==> config.mk <==
export PLATFORM = asap7
export DESIGN_NAME = conv_feeder
export DESIGN_NICKNAME = d
export VERILOG_FILES = /design/src/rtl/conv_feeder.sv
export SDC_FILE = /design/constraint.sdc
export NUM_CORES = 1
export LEC_CHECK = 0
export ABC_AREA = 1
export BUFFER_PORTS_ARGS = -buffer_cell BUFx2_ASAP7_75t_R
export CORE_AREA = 2 2 27.2 27.4
export CORNER = BC
export DETAILED_ROUTE_END_ITERATION = 16
export DIE_AREA = 0 0 29.2 29.4
export PLACE_DENSITY = 0.81
export SYNTH_ARGS = -nofsm -noshare
export SYNTH_HDL_FRONTEND = slang
export SYNTH_SLANG_ARGS = --single-unit
==> constraint.sdc <==
# times in ps, capacitances in fF
create_clock -name Clk -period 1170 [get_ports Clk]
set_input_delay 117 -clock Clk [delete_from_list [all_inputs] [get_ports Clk]]
set_output_delay 117 -clock Clk [all_outputs]
set_load 2 [all_outputs]
==> src/rtl/conv_feeder.sv <==
// Memory-to-ConvTop stimulus feeder: weights, a fixed gap, then row*col pixels.
// Optional start-time size check under CONV_FEEDER_SIZE_CHECK_EN.
//
// state    | meaning
// S_IDLE   | waiting for start
// S_WEIGHT | issuing KernelSize weight reads
// S_GAP    | GapCycles issue slots with no reads
// S_DATA   | issuing row*col pixel reads
// S_FIN    | draining the read pipeline, then done
module conv_feeder #(
  parameter int DataWidth  = 64,
  parameter int Channels   = 4,
  parameter int KernelSize = 9,
  parameter int AddrWidth  = 16,
  parameter int GapCycles  = 4,
  parameter int MaxSize    = 256
) (
  input  logic                            Clk,
  input  logic                            Rst,
  input  logic                            start,
  input  logic [8:0]                      row_in,
  input  logic [8:0]                      col_in,
  input  logic [AddrWidth-1:0]            weight_base,
  input  logic [AddrWidth-1:0]            data_base,
  output logic                            mem_rd,
  output logic [AddrWidth-1:0]            mem_addr,
  input  logic [Channels*DataWidth-1:0]   mem_rdata,
  output logic [8:0]                      row_out,
  output logic [8:0]                      col_out,
  output logic [Channels*DataWidth-1:0]   weight_in,
  output logic                            weight_valid,
  output logic [Channels*DataWidth-1:0]   data_in,
  output logic                            data_valid,
  output logic                            busy,
  output logic                            done,
  output logic                            err
);

  localparam int BusW = Channels * DataWidth;
  localparam int CntW = $clog2(MaxSize * MaxSize + 1);

  typedef enum logic [2:0] {
    S_IDLE,
    S_WEIGHT,
    S_GAP,
    S_DATA,
    S_FIN
  } state_t;

  state_t               r_state;
  logic [CntW-1:0]      r_cnt;
  logic [8:0]           r_row;
  logic [8:0]           r_col;
  logic [AddrWidth-1:0] r_data_base;
  logic                 r_mem_rd;
  logic [AddrWidth-1:0] r_mem_addr;
  logic                 r_pipe_w;
  logic                 r_pipe_d;
  logic [BusW-1:0]      r_weight_in;
  logic                 r_weight_valid;
  logic [BusW-1:0]      r_data_in;
  logic                 r_data_valid;
  logic                 r_busy;
  logic                 r_done;
  logic                 r_err;

  logic [17:0]          w_npix;
  logic [17:0]          w_last_pix;
  logic                 w_size_ok;

  assign w_npix     = {9'd0, r_row} * {9'd0, r_col};
  assign w_last_pix = w_npix - 18'd1;

`ifdef CONV_FEEDER_SIZE_CHECK_EN
  assign w_size_ok = (row_in != 9'd0) && (col_in != 9'd0) &&
                     (int'(row_in) <= MaxSize) && (int'(col_in) <= MaxSize);
`else
  assign w_size_ok = 1'b1;
`endif

  always_ff @(posedge Clk) begin
    if (!Rst) begin
      r_state        <= S_IDLE;
      r_cnt          <= '0;
      r_row          <= '0;
      r_col          <= '0;
      r_data_base    <= '0;
      r_mem_rd       <= 1'b0;
      r_mem_addr     <= '0;
      r_pipe_w       <= 1'b0;
      r_pipe_d       <= 1'b0;
      r_weight_in    <= '0;
      r_weight_valid <= 1'b0;
      r_data_in      <= '0;
      r_data_valid   <= 1'b0;
      r_busy         <= 1'b0;
      r_done         <= 1'b0;
      r_err          <= 1'b0;
    end else begin
      r_done <= 1'b0;
      r_err  <= 1'b0;

      // A read issued in WEIGHT/DATA returns next cycle and is registered the cycle after.
      r_pipe_w       <= r_mem_rd && (r_state == S_WEIGHT);
      r_pipe_d       <= r_mem_rd && (r_state == S_DATA);
      r_weight_valid <= r_pipe_w;
      r_weight_in    <= r_pipe_w ? mem_rdata : '0;
      r_data_valid   <= r_pipe_d;
      r_data_in      <= r_pipe_d ? mem_rdata : '0;

      case (r_state)
        S_IDLE: begin
          if (start) begin
            if (w_size_ok) begin
              r_row       <= row_in;
              r_col       <= col_in;
              r_data_base <= data_base;
              r_busy      <= 1'b1;
              r_mem_rd    <= 1'b1;
              r_mem_addr  <= weight_base;
              r_cnt       <= CntW'(KernelSize - 1);
              r_state     <= S_WEIGHT;
            end else begin
              r_err <= 1'b1;
            end
          end
        end

        S_WEIGHT: begin
          if (r_cnt == '0) begin
            r_mem_rd <= 1'b0;
            r_cnt    <= CntW'(GapCycles - 1);
            r_state  <= S_GAP;
          end else begin
            r_mem_addr <= r_mem_addr + AddrWidth'(1);
            r_cnt      <= r_cnt - CntW'(1);
          end
        end

        S_GAP: begin
          if (r_cnt != '0) begin
            r_cnt <= r_cnt - CntW'(1);
          end else if (w_npix == 18'd0) begin
            r_cnt   <= CntW'(1);
            r_state <= S_FIN;
          end else begin
            r_mem_rd   <= 1'b1;
            r_mem_addr <= r_data_base;
            r_cnt      <= w_last_pix[CntW-1:0];
            r_state    <= S_DATA;
          end
        end

        S_DATA: begin
          if (r_cnt == '0) begin
            r_mem_rd <= 1'b0;
            r_cnt    <= CntW'(1);
            r_state  <= S_FIN;
          end else begin
            r_mem_addr <= r_mem_addr + AddrWidth'(1);
            r_cnt      <= r_cnt - CntW'(1);
          end
        end

        S_FIN: begin
          // Two drain cycles let the final pixel leave the read pipeline before done.
          if (r_cnt == '0) begin
            r_done  <= 1'b1;
            r_busy  <= 1'b0;
            r_state <= S_IDLE;
          end else begin
            r_cnt <= r_cnt - CntW'(1);
          end
        end

        default: r_state <= S_IDLE;
      endcase
    end
  end

  assign mem_rd       = r_mem_rd;
  assign mem_addr     = r_mem_addr;
  assign row_out      = r_row;
  assign col_out      = r_col;
  assign weight_in    = r_weight_in;
  assign weight_valid = r_weight_valid;
  assign data_in      = r_data_in;
  assign data_valid   = r_data_valid;
  assign busy         = r_busy;
  assign done         = r_done;
  assign err          = r_err;

endmodule
Word level (Yosys, flattened, before mapping)
Index checks and enable logic that the tools add are counted.
{"block": "word_totals", "register_bits": 589, "input_bits": 309}
{"block": "classes", "add_sub_neg": 3, "mul": 1, "n_eq_ne": 13, "muxes": 26, "n_reduce_logical": 19}
{"op": "$mux 17", "count": 6}
{"op": "$pmux 17 s5", "count": 1}
{"op": "$mux 16", "count": 4}
{"op": "$pmux 16 s3", "count": 1}
{"op": "$sub 17x1->17 const B", "count": 2}
{"op": "$logic_not 18->1", "count": 1}
{"op": "$mul 9x9->18", "count": 1}
{"op": "$mux 3", "count": 6}
{"op": "$logic_not 17->1", "count": 1}
{"op": "$reduce_bool 17->1", "count": 1}
{"op": "$add 16x1->16 const B", "count": 1}
{"op": "$pmux 3 s5", "count": 1}
{"op": "$reduce_and 5->1", "count": 3}
{"op": "$ne 2x2->1 const B", "count": 6}
{"op": "$reduce_and 2->1", "count": 4}
{"op": "$eq 3x2->1 const B", "count": 2}
{"op": "$ne 2x1->1 const B", "count": 3}
{"op": "$reduce_and 3->1", "count": 2}
{"op": "$mux 1", "count": 5}
{"op": "$reduce_bool 5->1", "count": 1}
{"op": "$eq 3x1->1 const B", "count": 1}
{"op": "$eq 3x3->1 const B", "count": 1}
{"op": "$logic_not 3->1", "count": 1}
{"op": "$pmux 1 s3", "count": 1}
{"op": "5 further kinds", "count": 6}

Logic depth before layout (Yosys ltp)
Gate-level depths: netlist of the first run.
{"block": "logic_depth", "depth_word": 5, "ltp_mapped": 26}

Worst setup path after synthesis of the first run
Ideal clock, no wire load.
{"block": "synth_timing", "path_kind": "register to register", "start": "register r_row[2], in the netlist row_out[2]", "end": "register r_state[0]", "setup_time_ps": 15.2, "arrival_ps": 559.3, "t_required_ps": 1154.8, "setup_slack_ps": 595.5, "stages_incl_launch_ff": 20, "path_buffers": 3, "synth_period_minus_slack_ps": 574.5, "cell_sequence": "DFFHQNx1 BUFx2 NOR2x1 XOR2x2 XOR2x2 FAx1 INVx1 NAND3x2 FAx1 INVx1 FAx1 NOR3x2 NAND3x2 NOR3x2 NAND3x2 NOR3x2 AOI21x1 BUFx6f BUFx12f AND3x2"}
{"block": "synth_via", "elab_chain_cells": 5}
{"element": "from (decl)", "line_no": "52", "text": "logic [8:0] r_row;"}
{"element": "from (signal assigned)", "line_no": "115", "text": "r_row <= row_in;"}
{"element": "$mul 9x9->18", "line_no": "71", "text": "assign w_npix = {9'd0, r_row} * {9'd0, r_col};"}
{"element": "$logic_not 18->1", "line_no": "143", "text": "end else if (w_npix == 18'd0) begin"}
{"element": "$mux 3", "line_no": "143"}
{"element": "$mux 3", "line_no": "141", "text": "if (r_cnt != '0) begin"}
{"element": "$pmux 3 s5", "line_no": "111", "text": "case (r_state)"}
{"element": "to (signal assigned)", "line_no": "122", "text": "r_state <= S_WEIGHT;"}
{"element": "to (signal assigned)", "line_no": "145", "text": "r_state <= S_FIN;"}
{"element": "to (signal assigned)", "line_no": "150", "text": "r_state <= S_DATA;"}
{"element": "to (decl)", "line_no": "50", "text": "state_t r_state;"}
No other way between the ends. The select of a mux whose other input is x is not followed.
A chain may end at the register's enable or synchronous reset.

Worst setup path after layout of the first run
{"block": "layout_timing", "start": "register r_row[1], in the netlist row_out[1]", "end": "register r_mem_addr[7], in the netlist mem_addr[7]"}
{"block": "layout_via", "elab_chain_cells": 4}
{"element": "$mul 9x9->18", "line_no": "71"}
{"element": "$logic_not 18->1", "line_no": "143"}
{"element": "$ne 2x2->1 (no line)"}
{"element": "$reduce_and 5->1 (no line)"}
{"element": "to (signal assigned)", "line_no": "135", "text": "r_mem_addr <= r_mem_addr + AddrWidth'(1);"}
{"element": "to (signal assigned)", "line_no": "148", "text": "r_mem_addr <= r_data_base;"}
{"element": "to (signal assigned)", "line_no": "160", "text": "r_mem_addr <= r_mem_addr + AddrWidth'(1);"}
{"element": "to (decl)", "line_no": "56", "text": "logic [AddrWidth-1:0] r_mem_addr;"}
No other way between the ends.

==> results.cfg, run 1 <==
[final_layout]
diodes = 0
final_util_pct = 64.16
final-instance-count-excl-fill = 3568
drive_above_1_share_pct = 48.40
nets = 3668
synthToLayoutAreaGrowth_pct = 22.60

[grt]
grt_max_degree = 143
grt_pass1_wl_mm = 13.97
grt_use_total_pct = 13.75
grt_pass1_vias = 20000
grt.overflow.total = 0

[timing]
rsz0062_at_grt = no
timing.final.crit_period_ps = 669.6
hold_ws_ps = 45.13
worst_pin_slew_ps = 303.6
maxSlewViolCount = 0
finalSetupViolCount = 0
slew_headroom_pct = 5.110
finalHoldViolCount = 0
fin_skew_ps = 11.50
max_freq_mhz = 1494
fin_crit_sh_pct = 57.23
setup_tns_ps = 0

[clock_network]
clock_latency_ps = 81
cts_tree = built
clkSinkCount = 589
post-cts-setup-buffer-count = 0
path_clk_slew_ps = 15
post_cts_resize_count = 0
clk_path_buf_depth = 3
postCtsHoldBufs = 0
cts-root-buf = BUFx8
htree_levels = 1
numCtsBuffers = 29

[critical_path]
critPathLaunchType = flop
r2r.worst_path.cells = 18
cp_top_family = simple AND/OR/NAND/NOR gates
worstPathRequired_ps = 1235
critPathSlowestCell = FAx1
crit_chain = NOR2x2, AND2x2, AO21x1, FAx1, INVx1, NAND3x2, FAx1, INVx1, FAx1, NOR3x2, NAND3x2, NOR3x2, NAND3x2, NOR3x2, AOI21x1, BUFx10, NAND3x1, AOI21x1
endpoint_kind = flop
critical_path_buf_inv_count = 3
r2r_end = mem_addr[7]
worstReg2RegStart = row_out[1]
cpPeakStageDelay_ps = 81
cp_max_fo = 15
worstSetupPathType = flop to flop
crit_arrival_ps = 734
critical_path_depth = 18
ff2ff_setup_slack_ps = 500

[outcome]
status = complete, no violations

[yosys]
async_flop_share_pct = 0
syn_nets = 2881
syn-cell-area_um2 = 330.0
yosysTopAreaCellShare_pct = 52.05
ys_dominant_reg_cell = DFFHQNx1
syn_avg_cell_area_um2 = 0.1306
ys_ff_latch = 589
synthCells = 2526
ys_top_cells_by_area = DFFHQNx1 (52%), AND2x2 (15%), INVx1 (9.0%)
yosys_warnings = 1
seq_area_frac_synth_pct = 52.05
yosysTopAreaCell = DFFHQNx1
netlist-cell-type-count = 43

[die]
core_um2 = 630.5
io-pin-count = 861
die-area_um2 = 858.5
rows = 93
die_y_um = 29.40
initial_core_util_pct = 52.33
die_x_um = 29.20

[run]
drv_cap = 0

[detailed_routing]
firstDrtPassIters = 4
drtIter0Drc = 536
vias = 22710
wl_per_cell_um = 2.868
wl_mm = 10.23
vias_per_cell = 6.364
ant_nets = 0
drc = 0

[min_path]
hold_path_depth = 2
min-delay-path-class = flop to flop
holdPathEnd = r_pipe_w
min_from = mem_rd

[power]
power.density_mw_per_mm2 = 5434
ir_worst_vdd_v = 0.002097
total_leakage_power_nw = 267.0

[placement]
gp_congestion = 0.6203
dpl.cell_count = 3515
hpwlAfterDp_mm = 8.686
port_buffers = 859
## worst register-to-register path, stage by stage (launching register included)
cell,delay (ps)
DFFHQNx1,81
NOR2x2,33
AND2x2,26
AO21x1,21
FAx1,81
INVx1,38
NAND3x2,24
FAx1,17
INVx1,20
FAx1,81
NOR3x2,32
NAND3x2,21
NOR3x2,17
NAND3x2,23
NOR3x2,31
AOI21x1,56
BUFx10,35
NAND3x1,14
AOI21x1,10
## Yosys cell counts (6+ instances only)
master and count:
AND2x2 549, AND3x1 22, AO21x1 55, AO221x1 8, AO32x1 12, AOI21x1 50, BUFx2 97, BUFx6f 7
DFFHQNx1 589, FAx1 46, INVx1 681, NAND2x1 69, NAND3x1 22, NOR2x1 112, NOR2x2 8, OA211x2 36
OA21x2 21, OAI21x1 30, OR2x2 6, OR4x1 13, XNOR2x2 7, XOR2x2 51
## power by group
part	leakage (nW)	switching, mW	internal (mW)
registers	97.0	0.0620	0.844
clock network	12.6	0.264	0.301
logic	157	0.400	0.328
## layout by cell type (no fill, tap or decap), types with 3 or more instances in the layout
cell type and count:
AO21x1 55, BUFx8 3, NAND3x2 4, BUFx16f 26, NOR2x1 110, AO221x1 8, AND2x2 549, NOR3x2 3
BUFx12 7, AO32x1 12, AND3x1 22, BUFx4f 5, NOR3x1 5, NOR2x2 10, BUFx3 4, INVx1 681
OR2x2 6, OR4x1 13, XNOR2x2 7, OAI21x1 30, XOR2x2 51, NAND3x1 22, AOI21x1 50, NAND2x1 68
BUFx2 865, DFFHQNx1 589, FAx1 46, OA21x2 21, OA211x2 36
## per-stage QoR
stage | setup slack [ps] | cell area, um^2 | power (mW)
6_report | 500.4 | 404.5 | 2.198
5_1_grt | 471.6 | 404.5 | 2.256
4_1_cts | 503.4 | 404.5 | 2.201
3_5_place_dp | 502.7 | 391.2 | 1.658
3_3_place_gp | 489.5 | 391.0 | 1.650
2_1_floorplan | 595.5 | 330.0 | 1.567
## cell families after synthesis
group / share of synthesized area, %
AOI/OAI and AO/OA: 7.273
xor gates and xnor gates: 2.872
adders and majority gates: 2.885
buffers and inverters: 11.87
DFF: 52.05
other: 0.01326
and+or+nand+nor: 23.04
## final cells by class
type | count | area [um^2]
timing repair buffer | 866 | 63.47
multi-input combinational | 1143 | 119.2
sequential | 589 | 171.8
inverter | 683 | 29.99
fill | 3143 | 226.0
tie | 1 | 0.04374
clock buffer | 49 | 12.39
clock inverter | 4 | 0.9040
tap | 233 | 6.794
## routing by layer
layer	routed length [um]	up-vias	share of wire [%]	GRT usage (%)
M3	4263	1858	42	25.13
M4	1929	578	19	11.05
M7	0	-	0	0
M5	846	8	8.3	5.737
M6	8	4	0.078	0.09877
M1	-	8669	-	-
M2	3185	11590	31	26.31
## state kept, by name (all words and copies together), names as in the netlist
register / flops
weight_valid: 1
r_state: 3
data_valid: 1
busy: 1
r_pipe_d: 1
r_pipe_w: 1
r_cnt: 17
r_data_base: 16
row_out: 9
weight_in: 256
col_out: 9
data_in: 256
mem_rd: 1
mem_addr: 16
done: 1
## how the worst max path moves through the flow
stage / from / endpoint / slack [ps]
2_1_floorplan: row_out[2] / r_state[0] / 596
3_3_place_gp: row_out[1] / r_state[0] / 489
3_5_place_dp: row_out[1] / r_state[0] / 503
4_1_cts: row_out[1] / mem_addr[9] / 503
5_1_grt: row_out[1] / mem_addr[7] / 472
6_report: row_out[1] / mem_addr[7] / 500
(Power assumes the default switching activity.)
==> run 2, diff against run 1 <==
--- a/config.mk
+++ b/config.mk
@@ -7,10 +7,10 @@
 export LEC_CHECK = 0
 export ABC_AREA = 1
 export BUFFER_PORTS_ARGS = -buffer_cell BUFx2_ASAP7_75t_R
-export CORE_AREA = 2 2 27.2 27.4
+export CORE_MARGIN = 2
+export CORE_UTILIZATION = 52
 export CORNER = BC
 export DETAILED_ROUTE_END_ITERATION = 16
-export DIE_AREA = 0 0 29.2 29.4
 export PLACE_DENSITY = 0.81
 export SYNTH_ARGS = -nofsm -noshare
 export SYNTH_HDL_FRONTEND = slang
==> constraint.sdc (replaced) <==
# times in ps, capacitances in fF
create_clock -name Clk -period 650 [get_ports Clk]
set_input_delay 65 -clock Clk [delete_from_list [all_inputs] [get_ports Clk]]
set_output_delay 65 -clock Clk [all_outputs]
set_load 2 [all_outputs]
==> results.cfg, run 2 (synthesis gave the netlist of run 1 again) <==
[critical_path]
critPathSlowestCell = DFFHQNx1
cpPeakStageDelay_ps = 77
critPathLaunchType = flop
worstPathRequired_ps = 713
worstSetupPathType = flop to flop
crit_top_cell = FAx1
crit_chain = INVx4, NAND2x1, FAx1, FAx1, INVx1, FAx1, INVx1, FAx1, XOR2x2, AND2x2, AO221x1, NAND2x1, AOI21x1, NAND2x1, AO21x1, XNOR2x2, NOR2x1, INVx1, NOR3x2, AOI21x1, BUFx6f, NAND3x1, AOI21x1
cp_max_fo = 18
r2r.worst_path.cells = 23
endpoint_kind = flop
crit_arrival_ps = 673

[outcome]
status = complete, no violations

[power]
total_leakage_power_nw = 280.3
power.total_mw = 4.022
power.density_mw_per_mm2 = 9457
ir_worst_vdd_v = 0.003818

[min_path]
min-delay-path-class = input port to flop
hold_path_depth = 2

[timing]
finalSetupViolCount = 0
fin_skew_ps = 9.819
maxSlewViolCount = 0
slew_headroom_pct = 21.15
max_freq_mhz = 1640
timing.final.crit_period_ps = 609.8
worst_pin_slew_ps = 252.3
setup_slack_ps = 40.24
finalHoldViolCount = 0
rsz0062_at_grt = no
hold_ws_ps = 4.432
fin_crit_sh_pct = 93.81
setup_tns_ps = 0

[final_layout]
final_util_pct = 68.18
fin_area_um2 = 425.2
nets = 3951
synthToLayoutAreaGrowth_pct = 28.87
multiInputGateArea_um2 = 119.2
drive_above_1_share_pct = 52.43
nFillCells = 2611
final_common_cell = BUFx2
register_area_um2 = 171.8
diodes = 0
final_cell_mix = BUFx2 (1127), INVx1 (681), DFFHQNx1 (589)
final-instance-count-excl-fill = 3849

[grt]
grt_use_m2_pct = 28.33
grt_pass1_wl_mm = 15.43
grt_util_m3_pct = 29.35
grt_pass1_vias = 23040
grt_use_total_pct = 14.94
grt.overflow.total = 0
m4_usage_pct = 10.44
grt_max_degree = 93
busiest_layer = M3

[die]
rows = 92
io-pin-count = 861
die-area_um2 = 852.1
initial_core_util_pct = 52.90
die_y_um = 29.19
die_x_um = 29.19
core_um2 = 623.7

[clock_network]
path_clk_slew_ps = 16
clkSinkCount = 589
numCtsBuffers = 29
cts_tree = built
cts-root-buf = BUFx8
post_cts_resize_count = 0
clock_latency_ps = 79
clk_path_buf_depth = 3
htree_levels = 1

[placement]
placedInstanceArea_um2 = 392.2
port_buffers = 859
dp_slack_ps = 23.66
dpl.cell_count = 3527
hpwlAfterDp_mm = 8.856
gp_congestion = 0.6283

[detailed_routing]
ant_nets = 0
wl_mm = 11.12
vias = 25090
wl_per_cell_um = 2.888
drc = 0
vias_per_cell = 6.518
drtIter0Drc = 644
firstDrtPassIters = 4

[run]
drv_cap = 0
-- run 2: worst paths after layout --
kind                start           end  slack (ps)
max            col_out[2]   mem_addr[6]          40
min          mem_rdata[8]  weight_in[8]           4
max reg2reg    col_out[2]   mem_addr[6]          40
min reg2reg     r_cnt[12]     r_cnt[12]          46
-- run 2: metal layers --
metal	routed length, um	share of wire, %
M6	2	0.018
M2	3261	29
M3	5016	45
M4	2079	19
M5	757	6.8
M7	0	0
-- run 2: timing repair --
item / 4_1_cts / 5_1_grt
setup endpoints to repair: 0 / 18
setup buffers: 0 / 3
hold buffers: 255 / 11
endpoints found under the hold margin: 468 / 18
-- run 2: critical path: cells and delay by family, from the launching register on --
kind / cells / cell delay (ps)
fa+ha+maj: 4 / 170
simple gates: 7 / 111
buf+inv: 5 / 89
compound gates: 5 / 80
flops: 1 / 77
xor+xnor: 2 / 57
-- run 2: layout make-up --
class                           instances  area share [%]
Multi-Input combinational cell       1143           28.03
Tie cell                                1         0.01029
Clock buffer                           43           2.811
Tap cell                              231           1.584
Clock inverter                         10          0.3292
Inverter                              683           7.053
Sequential cell                       589           40.39
Timing Repair Buffer                 1149           19.79
-- run 2: power breakdown --
part           switching, mW  internal (mW)  total (mW)
registers             0.0941           1.52        1.61
logic                  0.769          0.619        1.39
clock network          0.488          0.533        1.02
total                   1.35           2.67        4.02
==> run 3, diff against run 2 <==
--- a/config.mk
+++ b/config.mk
@@ -5,7 +5,6 @@
 export SDC_FILE = /design/constraint.sdc
 export NUM_CORES = 1
 export LEC_CHECK = 0
-export ABC_AREA = 1
 export BUFFER_PORTS_ARGS = -buffer_cell BUFx2_ASAP7_75t_R
 export CORE_MARGIN = 2
 export CORE_UTILIZATION = 52
==> results.cfg, run 3 <==
[yosys]
yosys_warnings = 1
async_flop_share_pct = 0
synth-compound-area-share_pct = 6.944
syn-cell-area_um2 = 328.8
yosys.area_share.adder_pct = 3.255
netlist-cell-type-count = 40
synth_xor_xnor_area_share_pct = 3.073
ys_top_cells_by_area = DFFHQNx1 (52%), AND3x1 (15%), INVx1 (8.5%)
yosys.area_share.simple_pct = 22.07
ys_ff_latch = 589
synth_comb_area_leader = simple AND/OR/NAND/NOR gates
synthCells = 2543
synth.most_common_cell = INVx1
yosysTopAreaCellShare_pct = 52.24
syn_avg_cell_area_um2 = 0.1293
yosysTopAreaCell = DFFHQNx1
seq_area_frac_synth_pct = 52.24
synthTopCellsByCount = INVx1 (637), DFFHQNx1 (589), AND3x1 (556), BUFx2 (162), NOR2x1 (95)
syn_nets = 2898
ys_dominant_reg_cell = DFFHQNx1

[grt]
grt_max_degree = 156
grt_pass1_vias = 24530
grt_pass1_wl_mm = 16.20
grt_use_total_pct = 15.51
grt.overflow.total = 0

[critical_path]
crit_top_cell = FAx1
worstPathRequired_ps = 715
crit_chain = NOR2x1, FAx1, INVx1, FAx1, INVx1, FAx1, INVx1, FAx1, NAND2x1, AND3x1, AO22x1, AO31x2, XNOR2x2, OR5x1, OR5x1, NAND3x2, OA21x2, OA21x2
ff2ff_setup_slack_ps = 24
cpPeakStageDelay_ps = 81
cp_max_fo = 17
critPathLaunchType = flop
r2r.worst_path.cells = 18
crit_arrival_ps = 692
endpoint_kind = flop
worstSetupPathType = flop to flop
critPathSlowestCell = FAx1

[timing]
maxSlewViolCount = 0
worst_pin_slew_ps = 301.7
finalSetupViolCount = 0
fin_crit_sh_pct = 96.34
slew_headroom_pct = 5.705
hold_ws_ps = 5.375
setup_tns_ps = 0
fin_skew_ps = 11.29
rsz0062_at_grt = no
timing.final.crit_period_ps = 626.2
finalHoldViolCount = 0
max_freq_mhz = 1597

[die]
rows = 92
initial_core_util_pct = 52.83
io-pin-count = 861
die_x_um = 29.15
die-area_um2 = 849.4
die_y_um = 29.15
core_um2 = 622.4

[detailed_routing]
wl_mm = 11.58
drtIter0Drc = 855
ant_nets = 0
wl_per_cell_um = 3.068
drc = 0
firstDrtPassIters = 4
vias_per_cell = 7.227
vias = 27280

[final_layout]
nets = 3925
fin_area_um2 = 419.9
final_common_cell = BUFx2
final_cell_mix = BUFx2 (1141), INVx1 (635), DFFHQNx1 (585)
synthToLayoutAreaGrowth_pct = 27.71
final-instance-count-excl-fill = 3774
diodes = 0
drive_above_1_share_pct = 40.75

[placement]
hpwlAfterDp_mm = 8.850
port_buffers = 859
gp_congestion = 0.6397
placedInstanceArea_um2 = 386.8
dpl.cell_count = 3442

[power]
power.density_mw_per_mm2 = 10570
power.total_mw = 4.439
total_leakage_power_nw = 269.9
ir_worst_vdd_v = 0.006004

[min_path]
hold_path_depth = 2
min-delay-path-class = input port to flop

[clock_network]
numCtsBuffers = 29
clkSinkCount = 589
cts-root-buf = BUFx8
path_clk_slew_ps = 15
clk_path_buf_depth = 3
htree_levels = 1
cts_tree = built
clock_latency_ps = 81

[outcome]
status = complete, no violations

[run]
drv_cap = 0
-- run 3: cell count changes after synthesis, moves of 21 or more --
| cell | previous run | this run |
|---|---|---|
| XNOR2x2 | 7 | 47 |
| BUFx2 | 97 | 162 |
| AND2x2 | 549 | 25 |
| AND3x1 | 22 | 556 |
| NAND3x1 | 22 | 1 |
| OR2x2 | 6 | 29 |
| OA211x2 | 36 | 69 |
| INVx1 | 681 | 637 |
| AOI21x1 | 50 | 10 |
| XOR2x2 | 51 | 16 |
| OAI21x1 | 30 | 8 |
-- run 3: worst max-delay path: cells and delay by family (launching register included) --
| family | cells | cell delay [ps] |
|---|---|---|
| and+or+nand+nor | 6 | 202 |
| xor gates and xnor gates | 1 | 28 |
| DFF | 1 | 71 |
| adders and majority gates | 4 | 175 |
| buffers and inverters | 3 | 42 |
| AOI/OAI and AO/OA | 4 | 82 |
-- run 3: final cells by class --
cell class	instances	area [um^2]
Clock buffer	46	11.17
Fill cell	2503	202.5
Timing Repair Buffer	1168	86.24
Inverter	637	27.92
Clock inverter	5	1.137
Multi-Input combinational cell	1144	116.2
Tie cell	1	0.04374
Tap cell	184	5.365
Sequential cell	589	171.8
-- run 3: path summary, 6_finish.rpt --
| path | endpoint | from |
|---|---|---|
| max | mem_addr[0] | col_out[4] |
| min | r_data_base[14] | data_base[14] |
| max reg2reg | mem_addr[0] | col_out[4] |
| min reg2reg | r_cnt[11] | r_cnt[11] |
-- run 3: timing repair --
item                                   in CTS  in global routing
setup endpoints to repair                   0                 16
hold buffers                              276                  1
setup buffers                               0                  3
resized for setup                           0                  4
endpoints found under the hold margin     522                  2
-- run 3: per-layer routing --
| layer | routed length [um] | share of wire (%) | global-route usage, % | vias up |
|---|---|---|---|---|
| M2 | 3164 | 27 | 28.92 | 13910 |
| M5 | 935 | 8.1 | 6.925 | 12 |
| M3 | 5263 | 45 | 30.20 | 2885 |
| M1 | - | - | - | 9778 |
| M7 | 2 | 0.017 | 0 | - |
| M6 | 1 | 0.0086 | 0 | 2 |
| M4 | 2212 | 19 | 10.44 | 688 |
-- run 3: report_power, final --
part | leakage, nW | switching (mW) | total (mW) | internal (mW)
Sequential | 97.2 | 0.141 | 1.69 | 1.54
Clock | 11.5 | 0.484 | 0.972 | 0.488
Combinational | 161 | 0.902 | 1.78 | 0.879
-- run 3: kinds of logic (layout without fill, tap and decap cells) --
group           after synthesis  count (layout)
simple gates                820             820
buf+inv                     809            1856
flops                       589             589
compound gates              205             205
xor+xnor                     63              63
fa+ha+maj                    56              56
other cells                   1               1
-- run 3: through the flow --
stage                     util, %  setup WS [ps]
after CTS                   67.35          2.505
final                       67.47          23.78
after global routing        67.47          1.839
after global placement      62.14          19.58
after floorplan                 -          48.49
after detailed placement    62.14          7.871
